[src/rtl/mem_pkg.sv]
// Shared types and constants for the MEM pipeline stage.
// Imported by mem_stage and mem_align.
package mem_pkg;

    typedef enum logic [0:0] {
        IDLE,
        WAIT
    } state_e;

    localparam logic [3:0] BE_WORD  = 4'hF;
    localparam logic [3:0] BE_BYTE0 = 4'b0001;

    // MEM/WB pipeline register contents; an all-zero value is a bubble.
    typedef struct packed {
        logic        memtoreg;
        logic        regwrite;
        logic [31:0] readdata;
        logic [31:0] aluresult;
        logic [4:0]  rd;
    } mwb_t;

endpackage

[src/rtl/mem_stage_if.sv]
// Single-port data-memory bus with a req/ready handshake.
// The stage is the master; the memory is the slave.
interface mem_stage_if;

    logic        req;
    logic        we;
    logic [31:0] addr;
    logic [31:0] wdata;
    logic [3:0]  be;
    logic        ready;
    logic [31:0] rdata;

    modport master (
        output req, we, addr, wdata, be,
        input  ready, rdata
    );

    modport slave (
        input  req, we, addr, wdata, be,
        output ready, rdata
    );

endinterface

[src/rtl/mem_align.sv]
// Byte/word lane handling: store byte-enable and lane replication,
// load byte extraction with zero or sign extension.
module mem_align
    import mem_pkg::*;
(
    input  logic        bitype,
    input  logic        unsign,
    input  logic [1:0]  addr_lo,
    input  logic [31:0] store_data,
    input  logic [31:0] rdata,
    output logic [3:0]  be,
    output logic [31:0] wdata,
    output logic [31:0] load_data
);

    logic [7:0] lane;

    always_comb begin
        lane = rdata[{addr_lo, 3'b000} +: 8];
        if (bitype) begin
            be        = BE_BYTE0 << addr_lo;
            wdata     = {4{store_data[7:0]}};
            load_data = unsign ? {24'h0, lane} : {{24{lane[7]}}, lane};
        end else begin
            be        = BE_WORD;
            wdata     = store_data;
            load_data = rdata;
        end
    end

endmodule

[src/rtl/mem_stage.sv]
// MEM pipeline stage: data-memory bus FSM, stall generation and MEM/WB register.
// Optional macro MEM_MISALIGN_TRAP_EN turns unaligned word accesses into a misalign pulse.
module mem_stage
    import mem_pkg::*;
#(
    parameter int unsigned TIMEOUT_CYC = 16,
    parameter int unsigned CNT_W       = 8
) (
    input  logic        clk,
    input  logic        rst_n,
    input  logic        branch_in,
    input  logic        memread_in,
    input  logic        memwrite_in,
    input  logic        memtoreg_in,
    input  logic        regwrite_in,
    input  logic        zero_in,
    input  logic        bitype_in,
    input  logic        unsign_in,
    input  logic [31:0] aluresult_in,
    input  logic [31:0] writedata_in,
    input  logic [4:0]  rd_in,
    output logic        pcsrc,
    output logic        stall,
    mem_stage_if.master dmem,
    output logic        memtoreg_out,
    output logic        regwrite_out,
    output logic [31:0] readdata_out,
    output logic [31:0] aluresult_out,
    output logic [4:0]  rd_out,
    output logic        bus_err
`ifdef MEM_MISALIGN_TRAP_EN
    ,
    output logic        misalign
`endif
);

    localparam logic [CNT_W-1:0] CntMax = CNT_W'(TIMEOUT_CYC);

    state_e           state_q;
    logic [CNT_W-1:0] cnt_q;
    logic [31:0]      addr_q;
    logic [31:0]      data_q;
    logic             we_q;
    logic             bitype_q;
    logic             unsign_q;
    logic             memtoreg_q;
    logic             regwrite_q;
    logic [4:0]       rd_q;
    mwb_t             mwb_q;

    logic        access;
    logic        misalign_hit;
    logic        in_wait;
    logic        timeout;
    logic [31:0] cur_addr;
    logic [31:0] cur_data;
    logic        cur_we;
    logic        cur_bitype;
    logic        cur_unsign;
    logic [3:0]  be_fmt;
    logic [31:0] wdata_fmt;
    logic [31:0] load_fmt;
    logic [31:0] ld_data;
    logic        req;
    mwb_t        mwb_now;
    mwb_t        mwb_lat;

    assign access  = memread_in | memwrite_in;
    assign in_wait = (state_q == WAIT);
    assign timeout = (cnt_q == CntMax);
    assign pcsrc   = branch_in & zero_in;

`ifdef MEM_MISALIGN_TRAP_EN
    assign misalign_hit = access & ~bitype_in & (aluresult_in[1:0] != 2'b00) & ~in_wait;
    assign misalign     = misalign_hit;
`else
    assign misalign_hit = 1'b0;
`endif

    // While waiting, the bus and formatting run from the latched copy of the access.
    always_comb begin
        cur_addr   = in_wait ? addr_q   : aluresult_in;
        cur_data   = in_wait ? data_q   : writedata_in;
        cur_we     = in_wait ? we_q     : memwrite_in;
        cur_bitype = in_wait ? bitype_q : bitype_in;
        cur_unsign = in_wait ? unsign_q : unsign_in;
    end

    mem_align u_align (
        .bitype     (cur_bitype),
        .unsign     (cur_unsign),
        .addr_lo    (cur_addr[1:0]),
        .store_data (cur_data),
        .rdata      (dmem.rdata),
        .be         (be_fmt),
        .wdata      (wdata_fmt),
        .load_data  (load_fmt)
    );

    assign ld_data = cur_we ? 32'h0 : load_fmt;

    always_comb begin
        req     = 1'b0;
        stall   = 1'b0;
        bus_err = 1'b0;
        unique case (state_q)
            IDLE: begin
                if (access && !misalign_hit) begin
                    req   = 1'b1;
                    stall = ~dmem.ready;
                end
            end
            WAIT: begin
                req = 1'b1;
                if (!dmem.ready) begin
                    bus_err = timeout;
                    stall   = ~timeout;
                end
            end
            default: ;
        endcase
    end

    assign dmem.req   = req;
    assign dmem.we    = req & cur_we;
    assign dmem.addr  = {cur_addr[31:2], 2'b00};
    assign dmem.wdata = wdata_fmt;
    assign dmem.be    = be_fmt;

    always_comb begin
        mwb_now = '{memtoreg: memtoreg_in, regwrite: regwrite_in,
                    readdata: access ? ld_data : 32'h0,
                    aluresult: aluresult_in, rd: rd_in};
        mwb_lat = '{memtoreg: memtoreg_q, regwrite: regwrite_q, readdata: ld_data,
                    aluresult: addr_q, rd: rd_q};
    end

    always_ff @(posedge clk or negedge rst_n) begin
        if (!rst_n) begin
            state_q    <= IDLE;
            cnt_q      <= '0;
            addr_q     <= '0;
            data_q     <= '0;
            we_q       <= 1'b0;
            bitype_q   <= 1'b0;
            unsign_q   <= 1'b0;
            memtoreg_q <= 1'b0;
            regwrite_q <= 1'b0;
            rd_q       <= '0;
            mwb_q      <= '0;
        end else begin
            unique case (state_q)
                IDLE: begin
                    if (!access) begin
                        mwb_q <= mwb_now;
                    end else if (misalign_hit) begin
                        mwb_q <= '0;
                    end else if (dmem.ready) begin
                        mwb_q <= mwb_now;
                    end else begin
                        addr_q     <= aluresult_in;
                        data_q     <= writedata_in;
                        we_q       <= memwrite_in;
                        bitype_q   <= bitype_in;
                        unsign_q   <= unsign_in;
                        memtoreg_q <= memtoreg_in;
                        regwrite_q <= regwrite_in;
                        rd_q       <= rd_in;
                        cnt_q      <= CNT_W'(1);
                        mwb_q      <= '0;
                        state_q    <= WAIT;
                    end
                end
                WAIT: begin
                    if (dmem.ready) begin
                        mwb_q   <= mwb_lat;
                        cnt_q   <= '0;
                        state_q <= IDLE;
                    end else if (timeout) begin
                        mwb_q   <= '0;
                        cnt_q   <= '0;
                        state_q <= IDLE;
                    end else begin
                        mwb_q <= '0;
                        cnt_q <= cnt_q + CNT_W'(1);
                    end
                end
                default: state_q <= IDLE;
            endcase
        end
    end

    assign memtoreg_out  = mwb_q.memtoreg;
    assign regwrite_out  = mwb_q.regwrite;
    assign readdata_out  = mwb_q.readdata;
    assign aluresult_out = mwb_q.aluresult;
    assign rd_out        = mwb_q.rd;

endmodule

[src/flat_wrapper.sv]
// flat-port wrapper written by rule: the top's interface ports become plain ports
module mem_stage_flat import mem_pkg::*;
#(
    parameter int unsigned TIMEOUT_CYC = 16,
    parameter int unsigned CNT_W       = 8
)
  (clk, rst_n, branch_in, memread_in, memwrite_in, memtoreg_in, regwrite_in, zero_in, bitype_in, unsign_in, aluresult_in, writedata_in, rd_in, pcsrc, stall, memtoreg_out, regwrite_out, readdata_out, aluresult_out, rd_out, bus_err, dmem_req, dmem_we, dmem_addr, dmem_wdata, dmem_be, dmem_ready, dmem_rdata);
  mem_stage_if dmem_i ();
  input  logic clk;
  input  logic rst_n;
  input  logic branch_in;
  input  logic memread_in;
  input  logic memwrite_in;
  input  logic memtoreg_in;
  input  logic regwrite_in;
  input  logic zero_in;
  input  logic bitype_in;
  input  logic unsign_in;
  input  logic [31:0] aluresult_in;
  input  logic [31:0] writedata_in;
  input  logic [4:0] rd_in;
  output logic pcsrc;
  output logic stall;
  output logic memtoreg_out;
  output logic regwrite_out;
  output logic [31:0] readdata_out;
  output logic [31:0] aluresult_out;
  output logic [4:0] rd_out;
  output logic bus_err;
  output wire logic [$bits(dmem_i.req)-1:0] dmem_req;
  output wire logic [$bits(dmem_i.we)-1:0] dmem_we;
  output wire logic [$bits(dmem_i.addr)-1:0] dmem_addr;
  output wire logic [$bits(dmem_i.wdata)-1:0] dmem_wdata;
  output wire logic [$bits(dmem_i.be)-1:0] dmem_be;
  input wire logic [$bits(dmem_i.ready)-1:0] dmem_ready;
  input wire logic [$bits(dmem_i.rdata)-1:0] dmem_rdata;
  assign dmem_req = dmem_i.req;
  assign dmem_we = dmem_i.we;
  assign dmem_addr = dmem_i.addr;
  assign dmem_wdata = dmem_i.wdata;
  assign dmem_be = dmem_i.be;
  assign dmem_i.ready = dmem_ready;
  assign dmem_i.rdata = dmem_rdata;
  mem_stage #(.TIMEOUT_CYC(TIMEOUT_CYC), .CNT_W(CNT_W)) u_core (.clk(clk), .rst_n(rst_n), .branch_in(branch_in), .memread_in(memread_in), .memwrite_in(memwrite_in), .memtoreg_in(memtoreg_in), .regwrite_in(regwrite_in), .zero_in(zero_in), .bitype_in(bitype_in), .unsign_in(unsign_in), .aluresult_in(aluresult_in), .writedata_in(writedata_in), .rd_in(rd_in), .pcsrc(pcsrc), .stall(stall), .dmem(dmem_i), .memtoreg_out(memtoreg_out), .regwrite_out(regwrite_out), .readdata_out(readdata_out), .aluresult_out(aluresult_out), .rd_out(rd_out), .bus_err(bus_err));
endmodule
[config.mk]
export PLATFORM = asap7
export DESIGN_NAME = mem_stage_flat
export DESIGN_NICKNAME = d
export VERILOG_FILES = /design/src/rtl/mem_pkg.sv /design/src/rtl/mem_stage_if.sv /design/src/rtl/mem_align.sv /design/src/rtl/mem_stage.sv /design/src/flat_wrapper.sv
export SDC_FILE = /design/constraint.sdc
export NUM_CORES = 1
export LEC_CHECK = 0
export ABC_AREA = 0
export BUFFER_PORTS_ARGS = -buffer_cell BUFx4_ASAP7_75t_R
export CORE_AREA = 2 2 19.3 16.1
export CORNER = BC
export DETAILED_ROUTE_END_ITERATION = 8
export DIE_AREA = 0 0 21.3 18.1
export GPL_ROUTABILITY_DRIVEN = 0
export PLACE_DENSITY = 0.89
export SLEW_MARGIN = 5
export SYNTH_ARGS = -nofsm -noshare
export SYNTH_HDL_FRONTEND = slang
export SYNTH_SLANG_ARGS = --single-unit
[constraint.sdc]
# times in ps, capacitances in fF
create_clock -name clk -period 210 [get_ports clk]
set_input_delay 21 -clock clk [delete_from_list [all_inputs] [get_ports clk]]
set_output_delay 21 -clock clk [all_outputs]
set_load 2 [all_outputs]
# After elaboration in Yosys (flattened, before gate mapping)
# Index checks and enable logic that the tools add are counted.
dict set report word_totals {
  regBits 154
  input_bits 112
  out_inout_bits 144
  word_cells 61
}
dict set report op_classes {
  addsub 1
  eq_ne 3
  shift 2
  n_mux 32
  n_bitwise 6
  reduce_logical 2
}
# operator count
set ops {}
lappend ops {{two-way mux 32 bit} 7}
lappend ops {{two-way mux 71 bit} 3}
lappend ops {{one-hot mux 71 bit (2 select lines)} 1}
lappend ops {{two-way mux 8 bit} 4}
lappend ops {{variable part select 32 x 6 -> 8 bit} 1}
lappend ops {{one-hot mux 8 bit (2 select lines)} 1}
lappend ops {{two-way mux 1 bit} 12}
lappend ops {{adder 8 x 1 -> 8 bit (second input constant)} 1}
lappend ops {{equality test 8 x 5 -> 1 bit (second input constant)} 1}
lappend ops {{one-hot mux 1 bit (2 select lines)} 3}
lappend ops {{two-way mux 4 bit} 1}
lappend ops {{left shift 1 x 2 -> 4 bit (first input constant)} 1}
lappend ops {{inverter 1 bit} 3}
lappend ops {{AND reduction 3 bit} 1}
lappend ops {{bitwise AND 1 bit} 2}
lappend ops {{inequality test 2 x 1 -> 1 bit (second input constant)} 1}
lappend ops {{inequality test 2 bit (second input constant)} 1}
lappend ops {{AND reduction 2 bit} 1}
lappend ops {{OR 1 bit} 1}

# Logic depth before layout (Yosys ltp)
# Gate-level depths: netlist of the first run.
dict set report logic_depth {
  word_depth 9
  mapped_depth 9
  ltp_nobuf 5
}

# Hierarchy
# Synthesis of the first run repeated with hierarchy kept, for this count alone.
dict set report unflattened {
  hier_cells 873
  area_unflattened_um2 120.475
}
# mod instances cells_per_inst area_per_inst_um2 seq_area_each_um2
set modules_own_cells {}
lappend modules_own_cells {mem_stage 1 749 109.248 58.378}
lappend modules_own_cells {mem_align 1 124 11.227 0.000}

# Worst setup path before layout of the first run
# Ideal clock, no wire load.
dict set report synth_path {
  path_kind {register to register}
  start {register u_core.state_q, in the netlist u_core.in_wait}
  end {register u_core.mwb_q (netlist bit u_core.readdata_out[27])}
  setup_time_ps 5.7
  arrival_ps 200.7
  t_required_ps 204.3
  setup_slack_ps 3.5
  stages_incl_launch_ff 10
  path_buffers 4
  period_less_slack_ps 206.5
  path_cell_list {DFFASRHQNx1 BUFx6f OR2x2 BUFx6f NAND2x2 BUFx6f NOR3x1 OR4x2 BUFx6f AO32x1}
}
dict set report synth_via {
  elab_chain_cells 9
}
# item line_no
set synth_lines {}
lappend synth_lines {{start, declared} mem_stage.sv:39} ;# state_e state_q;
lappend synth_lines {{start signal, assigned} mem_stage.sv:140} ;# state_q <= IDLE;
lappend synth_lines {{start signal, assigned} mem_stage.sv:171} ;# state_q <= WAIT;
lappend synth_lines {{start signal, assigned} mem_stage.sv:178} ;# state_q <= IDLE;
lappend synth_lines {{two-way mux 32 bit} mem_stage.sv:82} ;# cur_addr = in_wait ? addr_q : aluresult_in;
lappend synth_lines {{variable part select 32 x 6 -> 8 bit} mem_align.sv:19} ;# lane = rdata[{addr_lo, 3'b000} +: 8];
lappend synth_lines {{two-way mux 32 bit} mem_align.sv:23} ;# load_data = unsign ? {24'h0, lane} : {{24{lane[7]}}, lane};
lappend synth_lines {{two-way mux 32 bit} mem_align.sv:20} ;# if (bitype) begin
lappend synth_lines {{two-way mux 32 bit} mem_stage.sv:100} ;# assign ld_data = cur_we ? 32'h0 : load_fmt;
lappend synth_lines {{two-way mux 32 bit} mem_stage.sv:132} ;# readdata: access ? ld_data : 32'h0,
lappend synth_lines {{two-way mux 71 bit} mem_stage.sv:158} ;# end else if (dmem.ready) begin
lappend synth_lines {{two-way mux 71 bit} mem_stage.sv:154} ;# if (!access) begin
lappend synth_lines {{one-hot mux 71 bit (2 select lines) *} mem_stage.sv:152} ;# unique case (state_q)
lappend synth_lines {{end signal, assigned} mem_stage.sv:155} ;# mwb_q <= mwb_now;
lappend synth_lines {{end signal, assigned} mem_stage.sv:159} ;# mwb_q <= mwb_now;
lappend synth_lines {{end signal, assigned} mem_stage.sv:176} ;# mwb_q <= mwb_lat;
lappend synth_lines {{end, declared} mem_stage.sv:49} ;# mwb_t mwb_q;
# Every way passes the cells marked *; elsewhere a longest branch is shown, timed or not.
# A chain may end at the register's enable or synchronous reset.

# Worst setup path after layout of the first run
dict set report layout_path {
  start {register u_core.state_q, in the netlist u_core.in_wait}
  end {output dmem_wdata[16]}
}
dict set report layout_via {
  elab_chain_cells 2
}
# item line_no
set layout_lines {}
lappend layout_lines {{two-way mux 32 bit / two-way mux 1 bit (equally long branches)} {mem_stage.sv:83, mem_stage.sv:85}}
lappend layout_lines {{two-way mux 32 bit *} mem_align.sv:20}
lappend layout_lines {{end, declared} flat_wrapper.sv:33} ;# output wire logic [$bits(dmem_i.wdata)-1:0] dmem_wdata;
# Marks and branches as above.

==> results.txt, run 1 <==
The run finished, with violations left. The checks that failed: setup timing. The worst slew margin relative to its limit is 59.1%. The worst-margin pin slew came out at around 130 ps. The worst-case reg-to-reg path depth is 8. The worst clock skew on the final layout is between 4 and 5 ps. The worst hold path belongs to the class in -> reg. STA classifies the critical path endpoint as an output port. The number of failing setup endpoints in the final timing report came out at 107.

The maximum ir drop on the vdd rail came out at between 0.009 and 0.01 V. TritonCTS built the clock tree. The synthesized netlist occupies a cell area of 113 sq um. The share of the clock period used by the worst path after layout is 123%. The number of instances on the worst hold path is 4.

The number of ports placed on the die boundary came out at around 260. The launch point of the worst reg-to-reg path is u_core.in_wait. By count the netlist is led by DFFASRHQNx1_ASAP7_75t_R (154), AO21x1_ASAP7_75t_R (141), INVx1_ASAP7_75t_R (119), AND2x2_ASAP7_75t_R (77), AO32x1_ASAP7_75t_R (71). The aggregate global-route resource usage came out at roughly an eighth. By area the synthesized netlist is led by DFFASRHQNx1_ASAP7_75t_R (52%), AO21x1_ASAP7_75t_R (11%), AO32x1_ASAP7_75t_R (7.3%), AND2x2_ASAP7_75t_R (6.0%), NOR2x1_ASAP7_75t_R (5.0%).

For the worst setup path, the data required time is ~190 ps. The vertical extent of the die came out at about 18 microns. The data arrival time at the worst-slack endpoint is about 240 ps. The total die area came out at 386 sq um. Max-cap violations in this run came to 0. The clock transition at the register clock pins on the worst setup and hold paths after CTS came out at roughly 17 ps. The maximum fanout along the worst path is 8. In the synthesized netlist, the number of instances is ~800.

The region available for standard cell placement spans between 200 and 250 sq um. Once the floorplan was initialized, standard cells occupied between 40% and 50% of the core. The sum of routed wire segments on M2 came out at 1170 microns. The number of violations reported at the end of detailed-routing iteration 0 came out at approximately 370.

The critical path launch point is u_core.in_wait. The wire length of the first global-routing pass came out at slightly below 6000 microns. The share of synthesized flip-flops with an asynchronous set or reset came out at 100%. The number of buffers on the longest clock path came out at 2. The count of yosys warnings during synthesis is 1. The multi-input logic area came out at between 40 and 50 sq um.

The total number of H-tree levels is 4. The number of diodes is 0. Detailed placement ended at an HPWL of 2400 microns. Setup slack on the critical path of the routed design comes to -48.6 ps. The number of filler instances in the final layout came out at approximately 860. The cell family contributing the most delay on the critical path is buffers and inverters. The master cell of the clock root buffer is BUFx4_ASAP7_75t_R. The final-report hold violation count is 0.

The routed wire length is roughly 4000 microns. Before CTS, the worst setup slack after placement is -13.0 ps. After layout, the minimum clock period comes to 259 ps. Summed over all nets, wire length on M3 after detailed routing comes to 2020 microns.

The largest single stage delay on the critical path is around 42 ps. For the final routed database, the setup TNS stands at -2551 ps. The post-detailed-route wirelength per cell is about 2.4 microns. Traced cell by cell, the critical path runs through BUFx6f -> BUFx12f -> BUFx12f -> NOR2x2 -> AO21x1 -> OR2x2 -> OA21x2 -> BUFx6f. Setup repair after global routing could not meet its margin everywhere.

Among all stages on the critical path, the largest delay is contributed by DFFASRHQNx1_ASAP7_75t_R. The routed via count came out at 11,300. The ratio of cells with drive above 1 in the final layout is approximately 52%. The number of cells on the critical path is 8. The leakage power summed over all cells came out at roughly 100 nW. The number of buffers and inverters on the critical path is 4. The most frequently used cell type in the post-synthesis netlist is DFFASRHQNx1_ASAP7_75t_R. The count of unique library cells instantiated by Yosys is 27. The worst setup path is launched from a flip-flop. In the final design database the tool counted around 1,600 nets. The critical path in this run is classified as reg -> out. The part of the Yosys area used for sequential elements came out at 51.7%. The number of synthesized register bits came out at around 150. The pre-antenna-repair detailed-routing pass consisted of 4 iterations.

The most used flip-flop cell after synthesis is DFFASRHQNx1_ASAP7_75t_R. The die outline width came out at 21.3 microns. The total overflow left after global routing is 0. The fraction of synthesized cell area taken by the top area cell type came out at 51.7%.

The post-synthesis cell type with the largest combined area is DFFASRHQNx1_ASAP7_75t_R. The floorplan row count is 51. The power density of the placed cells came out at 22,100 nW/um^2.

Once detail routing completed, the nets flagged for antenna violations numbered 0. The mean cell area of the mapped netlist is around 0.14 sq um. The total clock sinks came out at 154. The fmax came out at between 3000 and 4000 MHz. The latest clock arrival within the worst-skew pair is between 60 and 70 ps. The number of slew-limit violations in the final report came out at 0. The worst hold path begins at dmem_rdata[19]. In the detailed route, the total length drawn on M4 is 590 microns. The count of buffers added on input and output ports is 253. The number of global-route vias before repair came to roughly 10,000.

The detailed-route DRC error count came out at 0. The signed area change from the synthesized netlist to the final layout came out at 62.9%. The number of clock buffers added by TritonCTS is 17. The register area is 58.4 sq um.

The detail-routed via count per cell is roughly 6.9. The maximum number of pins on one net before global-route repair came out at 65.
## where the power goes
group / total (W) / switching (W) / internal (W)
Sequential: 0.00120 / 0.000103 / 0.00110
Combinational: 0.00183 / 0.000809 / 0.00102
Clock: 0.00104 / 0.000479 / 0.000559
Total: 0.00407 / 0.00139 / 0.00268
## layout by cell type, fill, tap and decap left out, types with 6 or more instances in the layout
cell type and n:
AND2x2_ASAP7_75t_R 63, AND2x4_ASAP7_75t_R 14, AND3x1_ASAP7_75t_R 12, AO21x1_ASAP7_75t_R 138, AO22x1_ASAP7_75t_R 6, AO32x1_ASAP7_75t_R 71, BUFx10_ASAP7_75t_R 17, BUFx12f_ASAP7_75t_R 9
BUFx2_ASAP7_75t_R 289, BUFx3_ASAP7_75t_R 41, BUFx4_ASAP7_75t_R 207, BUFx4f_ASAP7_75t_R 30, BUFx6f_ASAP7_75t_R 45, DFFASRHQNx1_ASAP7_75t_R 154, INVx1_ASAP7_75t_R 118, NAND2x1_ASAP7_75t_R 6
NOR2x1_ASAP7_75t_R 56, NOR2x2_ASAP7_75t_R 8, OA21x2_ASAP7_75t_R 37, OR2x2_ASAP7_75t_R 17, OR4x1_ASAP7_75t_R 6, TIEHIx1_ASAP7_75t_R 154
## layout make-up
type | instances | area share, %
Timing Repair Buffer | 622 | 31.8
Sequential cell | 154 | 31.7
Multi-Input combinational cell | 467 | 25.2
Tie cell | 156 | 3.71
Inverter | 119 | 2.84
Clock buffer | 20 | 2.15
Tap cell | 102 | 1.62
Clock inverter | 11 | 0.895
## logic make-up (layout without fill, tap and decap cells)
group | Yosys count | in the layout | synth area share, %
AOI/OAI and AO/OA | 263 | 264 | 23.1
xor gates and xnor gates | 3 | 3 | 0.426
buffers and inverters | 184 | 772 | 9.12
DFF | 154 | 154 | 51.7
other | 2 | 156 | 0.0774
and+or+nand+nor | 197 | 200 | 15.6
## worst register-to-register path, stage delays in order, from the launching register on
cell	delay, ps
DFFASRHQNx1_ASAP7_75t_R	42
BUFx6f_ASAP7_75t_R	19
BUFx6f_ASAP7_75t_R	18
AND2x4_ASAP7_75t_R	14
AO21x2_ASAP7_75t_R	21
BUFx6f_ASAP7_75t_R	15
AND3x4_ASAP7_75t_R	22
OR4x2_ASAP7_75t_R	39
AO32x1_ASAP7_75t_R	28
## per-stage QoR
| stage | total power, W | instances | util [%] | hold slack, ps | area [sq um] |
|---|---|---|---|---|---|
| floorplan | 0.00212 | 957 | - | 4.10 | 120 |
| global placement | 0.00265 | 1292 | 62.5 | 38.7 | 148 |
| detailed placement | 0.00267 | 1292 | 62.5 | 38.2 | 148 |
| CTS | 0.00399 | 1618 | 76.1 | 0.0224 | 180 |
| global route | 0.00417 | 1651 | 77.6 | -1.03 | 184 |
| finish | 0.00407 | 1651 | 77.6 | 2.45 | 184 |
## routing by layer
metal | GRT usage (%) | vias up | share of wire [%]
M7 | 0 | - | 0
M5 | 3.39 | 0 | 4.7
M6 | 0 | 0 | 0
M4 | 4.88 | 169 | 15
M3 | 24.8 | 1198 | 51
M2 | 24.2 | 5949 | 30
M1 | - | 4004 | -
## registers in the layout (all words and copies together), names as in the netlist
register,count
u_core.addr_q,32
u_core.aluresult_out,32
u_core.data_q,32
u_core.readdata_out,32
u_core.cnt_q,8
u_core.rd_out,5
u_core.rd_q,5
u_core.bitype_q,1
u_core.in_wait,1
u_core.memtoreg_out,1
u_core.memtoreg_q,1
u_core.regwrite_out,1
u_core.regwrite_q,1
u_core.unsign_q,1
u_core.we_q,1
## worst paths after layout
kind	endpoint	slack [ps]
hold reg to reg	u_core.rd_q[1]	49
hold / removal	u_core.readdata_out[19]	2
setup reg to reg	u_core.readdata_out[11]	-12
max in group asynchronous	u_core.rd_q[3]	145
setup / recovery	dmem_wdata[16]	-49
min in group asynchronous	u_core.data_q[18]	7
## timing repair
action	in CTS	in global routing
cloned	8	1
hold buffers	260	28
endpoints found under the setup margin	168	129
gates resized for setup	126	35
hold endpoints to repair	184	33
setup buffers	27	7
pin swaps	38	36
(Power assumes the default switching activity.)
==> run 2: changes to the inputs <==
--- a/config.mk
+++ b/config.mk
@@ -12,7 +12,7 @@
 export DETAILED_ROUTE_END_ITERATION = 8
 export DIE_AREA = 0 0 21.3 18.1
 export GPL_ROUTABILITY_DRIVEN = 0
-export PLACE_DENSITY = 0.89
+export PLACE_DENSITY = 0.86
 export SLEW_MARGIN = 5
 export SYNTH_ARGS = -nofsm -noshare
 export SYNTH_HDL_FRONTEND = slang
==> run 2 against run 1 <==
Net effect: the flow still finishes with violations (setup timing); design area grew 1.3%; highest routed layer is now M7; worst setup slack got worse by 0.58 ps; cell count increased by 2.2%; clock skew increased by 3.9 ps; sequential cell count stayed put; combinational power about the same; critical path type unchanged; wire length is 3.4% higher.
==> results.txt, run 2 (synthesis gave the netlist of run 1 again) <==
The top cell types in the final layout, fill and taps aside, are BUFx2_ASAP7_75t_R (319), BUFx4_ASAP7_75t_R (223), DFFASRHQNx1_ASAP7_75t_R (154), TIEHIx1_ASAP7_75t_R (154), AO21x1_ASAP7_75t_R (141). Wires add up to a little over 4000 microns. The core region area came out at 237 sq um. 0 antenna diodes ended up in the layout.

The wire length of the first global-routing pass is 5730 microns. The number of violations of the max-capacitance limit is 0. The total power is around 0.0041 W. The total die area came out at 386 sq um. STA classifies the critical path startpoint as a flip-flop. The final design instance area without fill is ~190 sq um.

Across every metal layer, demand over resource in global routing totals between 10% and 20%. The maximum ir drop on the vdd rail came out at slightly above 0.008 V. The worst clock skew on the final layout came out at 8.37 ps. The maximum fanout along the worst path came out at 7. Setup slack on the worst reg-to-reg path comes out at -16 ps.

The total number of H-tree levels came out at 4. At the pin with the least slew margin, the transition time is 130 ps. Data on the critical path arrives at its endpoint at roughly 240 ps.

The summed negative setup slack over all endpoints is -3013 ps. The post-detailed-route wirelength per cell came out at 2.43 microns. The total clock sinks is about 150. The final route contains ~12,000 vias. The number of violations reported at the end of detailed-routing iteration 0 is 420. In this run the critical register-to-register path is launched from u_core.in_wait.

The final reports fail on setup timing. Setup violations remaining at the end of the flow were counted as 95. The count of nets left with antenna violations once routing finished came out at 0.

The leakage power summed over all cells is around 100 nW. Leaving out fill and tap cells, the most frequent cell in the layout is BUFx2_ASAP7_75t_R. For the worst flop-to-flop path, the logic depth is 10. The number of slew-limit violations in the final report came out at 0. The floorplan row count came out at 51. The number of nets in the finished design came out at approximately 1,700. The latest clock arrival within the worst-skew pair is around 67 ps. Tracing the worst setup path back leads to its startpoint at u_core.in_wait. The minimum period implied by the final worst setup slack came out at 259 ps. The worst hold-check slack is 1.87 ps. The number of global-route vias before repair came out at about 10,000.

The die outline width came out at around 21 microns. The number of port buffers came out at ~250. The starting utilization of the core area is ~48%. In this run the vertical extent of the chip is 18.1 microns. For this run, the detailed router's first-pass iteration total came to 4.

Relative to the synthesized area, the layout overhead comes to 65.0%. Using the TritonRoute via totals, the vias-per-cell ratio works out to 6.89. The residual overflow from global routing came out at 0.

The final-report hold violation count came to 0. The power density of the placed cells is roughly 22,000 nW/um^2. Setup repair after global routing could not meet its margin everywhere. The fmax came out at just under 4000 MHz.

STA classifies the critical path endpoint as an output port. The endpoint identified for the worst register-to-register timing path is u_core.readdata_out[30]. TritonCTS built the clock tree. The share of the clock period used by the worst path after layout came out at 123%. The placed wire-length estimate after detailed placement is 2350 microns. After detailed placement, the total cell area comes to 148 sq um. The critical path is of the reg -> out type.

The number of buffers on the longest clock path came out at 2. The tree is rooted in a BUFx4_ASAP7_75t_R. The required time of the worst setup path came out at about 190 ps. Cells with a size suffix above 1 make up roughly 53% of the layout. The flow ran to the end, but the final reports show violations. Buffers inserted during clock tree synthesis total 17. The setup slack after layout is -49.2 ps. The clock transition at the register clock pins on the worst setup and hold paths after CTS is between 10 and 15 ps.

The number of ports placed on the die boundary came out at about 260. The capturing element of the worst setup path is dmem_wdata[16]. The class of the tightest hold or removal check is in -> async. The maximum number of pins on one net before global-route repair came out at 60. The detailed-route DRC error count is 0.

The worst slew margin relative to its limit came out at approximately 60%.
## run 2: changes by cell type in the layout (fill, tap and decap cells not counted), sizes merged
cell	delta
BUF	+36
CKINVDC	+2
INV	-2
OA21	+1
## run 2: how the worst min path moves through the flow
stage,cells past startpoint,endpoint
6_report,4,u_core.data_q[23]
5_1_grt,4,u_core.data_q[23]
4_1_cts,4,u_core.data_q[17]
3_5_place_dp,1,u_core.readdata_out[18]
3_3_place_gp,1,u_core.readdata_out[16]
2_1_floorplan,0,u_core.addr_q[0]
## run 2: what timing repair did
| item | CTS | global route |
|---|---|---|
| resized for setup | 104 | 20 |
| hold buffers | 273 | 43 |
| cloned | 10 | 4 |
| pin swaps | 15 | 6 |
| endpoints found under the setup margin | 104 | 173 |
| setup buffers | 29 | 11 |
| hold endpoints to repair | 180 | 44 |
## run 2: per-stage QoR
stage	std cells	worst slack [ps]	util (%)
finish	1688	-49.2	78.6
global route	1688	-57.1	78.6
CTS	1633	-43.9	76.6
detailed placement	1289	1.18	62.5
global placement	1289	2.98	62.5
floorplan	957	3.53	-
## run 2: cell type report
type                       instances  area (sq um)
clock buffer                      21          4.14
multi-input combinational        468          45.5
clock inverter                    11          2.20
tap                              102          2.97
tie                              156          6.82
timing repair buffer             657          61.2
inverter                         119          5.25
fill                             973          50.8
sequential                       154          58.4
## run 2: critical path, stage by stage, from the launching register on
cell and delay [ps]:
DFFASRHQNx1_ASAP7_75t_R 42, BUFx6f_ASAP7_75t_R 19, BUFx12f_ASAP7_75t_R 16, BUFx6f_ASAP7_75t_R 13
OAI21x1_ASAP7_75t_R 20, OR2x2_ASAP7_75t_R 27, OA21x2_ASAP7_75t_R 19, BUFx6f_ASAP7_75t_R 13
## run 2: layer usage
metal	vias up	routed length [microns]	track usage, %
M6	2	0	0.0156
M3	1235	2020	24.0
M4	235	640	4.81
M5	2	231	3.46
M1	4078	-	-
M2	6080	1210	24.5
M7	-	4	0.133
## run 2: power breakdown
group          internal (W)  switching (W)  leakage [nW]  total [W]
Combinational       0.00103       0.000815          78.5    0.00184
Clock              0.000595       0.000499          4.87    0.00109
Sequential          0.00110       0.000103          17.0    0.00120
Total               0.00272        0.00142           100    0.00414
==> run 3: changes to the inputs <==
--- a/config.mk
+++ b/config.mk
@@ -13,7 +13,9 @@
 export DIE_AREA = 0 0 21.3 18.1
 export GPL_ROUTABILITY_DRIVEN = 0
 export PLACE_DENSITY = 0.86
+export SKIP_CTS_REPAIR_TIMING = 1
 export SLEW_MARGIN = 5
 export SYNTH_ARGS = -nofsm -noshare
 export SYNTH_HDL_FRONTEND = slang
 export SYNTH_SLANG_ARGS = --single-unit
+export TNS_END_PERCENT = 10
==> run 3 against run 2 <==
Net effect: the flow finishes with violations (hold timing, setup timing); non-clock buffer count down 63; wire length down 11%; worst hold slack got worse by 12 ps; design area fell by 3.6%; largest power group unchanged.
==> results.txt, run 3 (synthesis gave the netlist of run 1 again) <==
The run finished, with violations left. The final reports fail on hold timing, setup timing. The critical setup path kind is reg -> out. For this run, the top clock speed supported by timing is ~3800 MHz. The latest clock arrival within the worst-skew pair is roughly 65 ps. The leakage power summed over all cells came out at 94.5 nW. The first global-routing pass estimated 4640 microns of wire.

The routed via count came out at 10,900. The library cells used most frequently in the layout, excluding fill and tap cells, are BUFx2_ASAP7_75t_R (274), BUFx4_ASAP7_75t_R (226), DFFASRHQNx1_ASAP7_75t_R (154), TIEHIx1_ASAP7_75t_R (154), AO21x1_ASAP7_75t_R (141). The most common library cell in the layout ignoring fill and taps is BUFx2_ASAP7_75t_R. Clock tree synthesis found a total of ~150 sinks. The maximum ir drop on the vdd rail came out at approximately 0.0080 V. After clock tree synthesis, the clock-pin slew on the worst setup and hold paths is between 10 and 15 ps. The residual overflow from global routing came out at 0.

The final-report hold violation count came out at 2. Before CTS, the worst setup slack after placement is approximately 1.2 ps. The worst path in the final design needs a cycle of about 270 ps, including I/O delays and setup.

The die covers 386 sq um. The number of violations of the max-capacitance limit came out at 0. The net count of the finished layout is approximately 1,600.

The share of the clock period used by the worst path after layout came out at 126%. The placed wire-length estimate after detailed placement came out at roughly 2300 microns. The total power is just over 0.004 W. The worst clock skew on the final layout came out at 7.17 ps. TritonCTS built the clock tree.

The routed wire length came out at between 3000 and 4000 microns. The number of ports placed on the die boundary is around 260. Port buffering added roughly 250 buffers. The number of filler instances in the final layout came out at 1,047. The root buffer cell chosen for the clock tree is BUFx4_ASAP7_75t_R.

The required time of the worst setup path came out at roughly 190 ps. STA classifies the critical path endpoint as an output port. The first detailed-routing pass took 4 iterations. The floorplan row count is 51.

The starting utilization of the core area is between 40% and 50%. The number of nets with antenna violations after routing came out at 0. The vertical extent of the die is ~18 microns.

Compared with the post-synthesis result, the final layout area differs by 59.0%. From left edge to right edge, the die measures between 20 and 25 microns. The worst setup path is launched from a flip-flop. For this block, the initial DRC count from the detailed router was 379. The number of buffers created by CTS came out at 17. The number of buffers on the longest clock path came out at 2.

Once routing completed, OpenROAD measured the worst setup slack at -55.1 ps. The post-route netlist has about half of its cells at a drive strength greater than 1. The aggregate global-route resource usage came out at under 10%.

The number of diodes came out at 0. Headroom to the max-slew limit came out at around 60%. The worst hold-check slack came out at -10.4 ps. The class of the tightest hold or removal check is in -> reg. The worst-margin pin slew came out at roughly 130 ps.

After detailed routing, the number of vias per cell comes to between 6 and 7. The maximum number of pins on one net before global-route repair is 60. The power density of the placed cells came out at 22,700 nW/um^2.

The number of slew-limit violations in the final report is 0. The post-detailed-route wirelength per cell came out at 2.26 microns. Setup violations remaining at the end of the flow were counted as a little over 100. The number of global-route vias before repair came out at slightly above 8,000. The detailed-route DRC error count is 0. The core region area came out at around 240 sq um. Setup repair after global routing could not meet its margin everywhere. For the worst setup path, the data arrival time is 244 ps. CTS built an H-tree with a depth of 4. The maximum fanout along the worst path came out at 7.
[run 3: report_power, final]
group          internal [W]  switching, W  total (W)  leakage (nW)
Sequential          0.00110      0.000101    0.00120          17.0
Clock              0.000594      0.000496    0.00109          4.87
Combinational       0.00101      0.000786    0.00180          72.6
[run 3: layout make-up]
cell class	count	area (sq um)	area share (%)
clock buffer	21	4.14	2.30
clock inverter	11	2.20	1.22
inverter	119	5.25	2.92
multi-input combinational	464	44.7	24.9
sequential	154	58.4	32.5
tap	102	2.97	1.65
tie	156	6.82	3.80
timing repair buffer	594	55.3	30.7
[run 3: worst max-delay path: stages, from the launching register on]
cell and delay [ps]:
DFFASRHQNx1_ASAP7_75t_R 45, BUFx6f_ASAP7_75t_R 19, INVx4_ASAP7_75t_R 11, OR2x6_ASAP7_75t_R 19
OA21x2_ASAP7_75t_R 28, BUFx6f_ASAP7_75t_R 19, OA21x2_ASAP7_75t_R 17, BUFx6f_ASAP7_75t_R 12
[run 3: path summary, 6_finish.rpt]
kind,start,to,slack [ps],depth (start not counted)
setup / recovery,u_core.in_wait,dmem_wdata[19],-55,7
hold / removal,dmem_rdata[7],u_core.readdata_out[7],-10,3
setup reg to reg,u_core.in_wait,u_core.readdata_out[11],-25,8
hold reg to reg,u_core.rd_q[1],u_core.rd_q[1],49,2
max in group asynchronous,rst_n,u_core.addr_q[3],137,5
min in group asynchronous,rst_n,u_core.data_q[7],14,5
[run 3: per-layer routing]
metal	GRT usage (%)	vias up	wire, microns
M6	0	0	0
M7	0	-	0
M5	3.75	2	204
M2	20.3	5733	1140
M4	5.39	182	515
M1	-	3934	-
M3	17.5	1026	1810
[run 3: per-stage QoR]
stage                     TNS, ps  cell area, sq um  instances  util, %
after floorplan                 0               120        957        -
after global placement          0               148       1289     62.5
after detailed placement        0               148       1289     62.5
after CTS                   -2917               154       1321     65.1
after global routing        -3959               180       1621     75.8
final                       -3479               180       1621     75.8
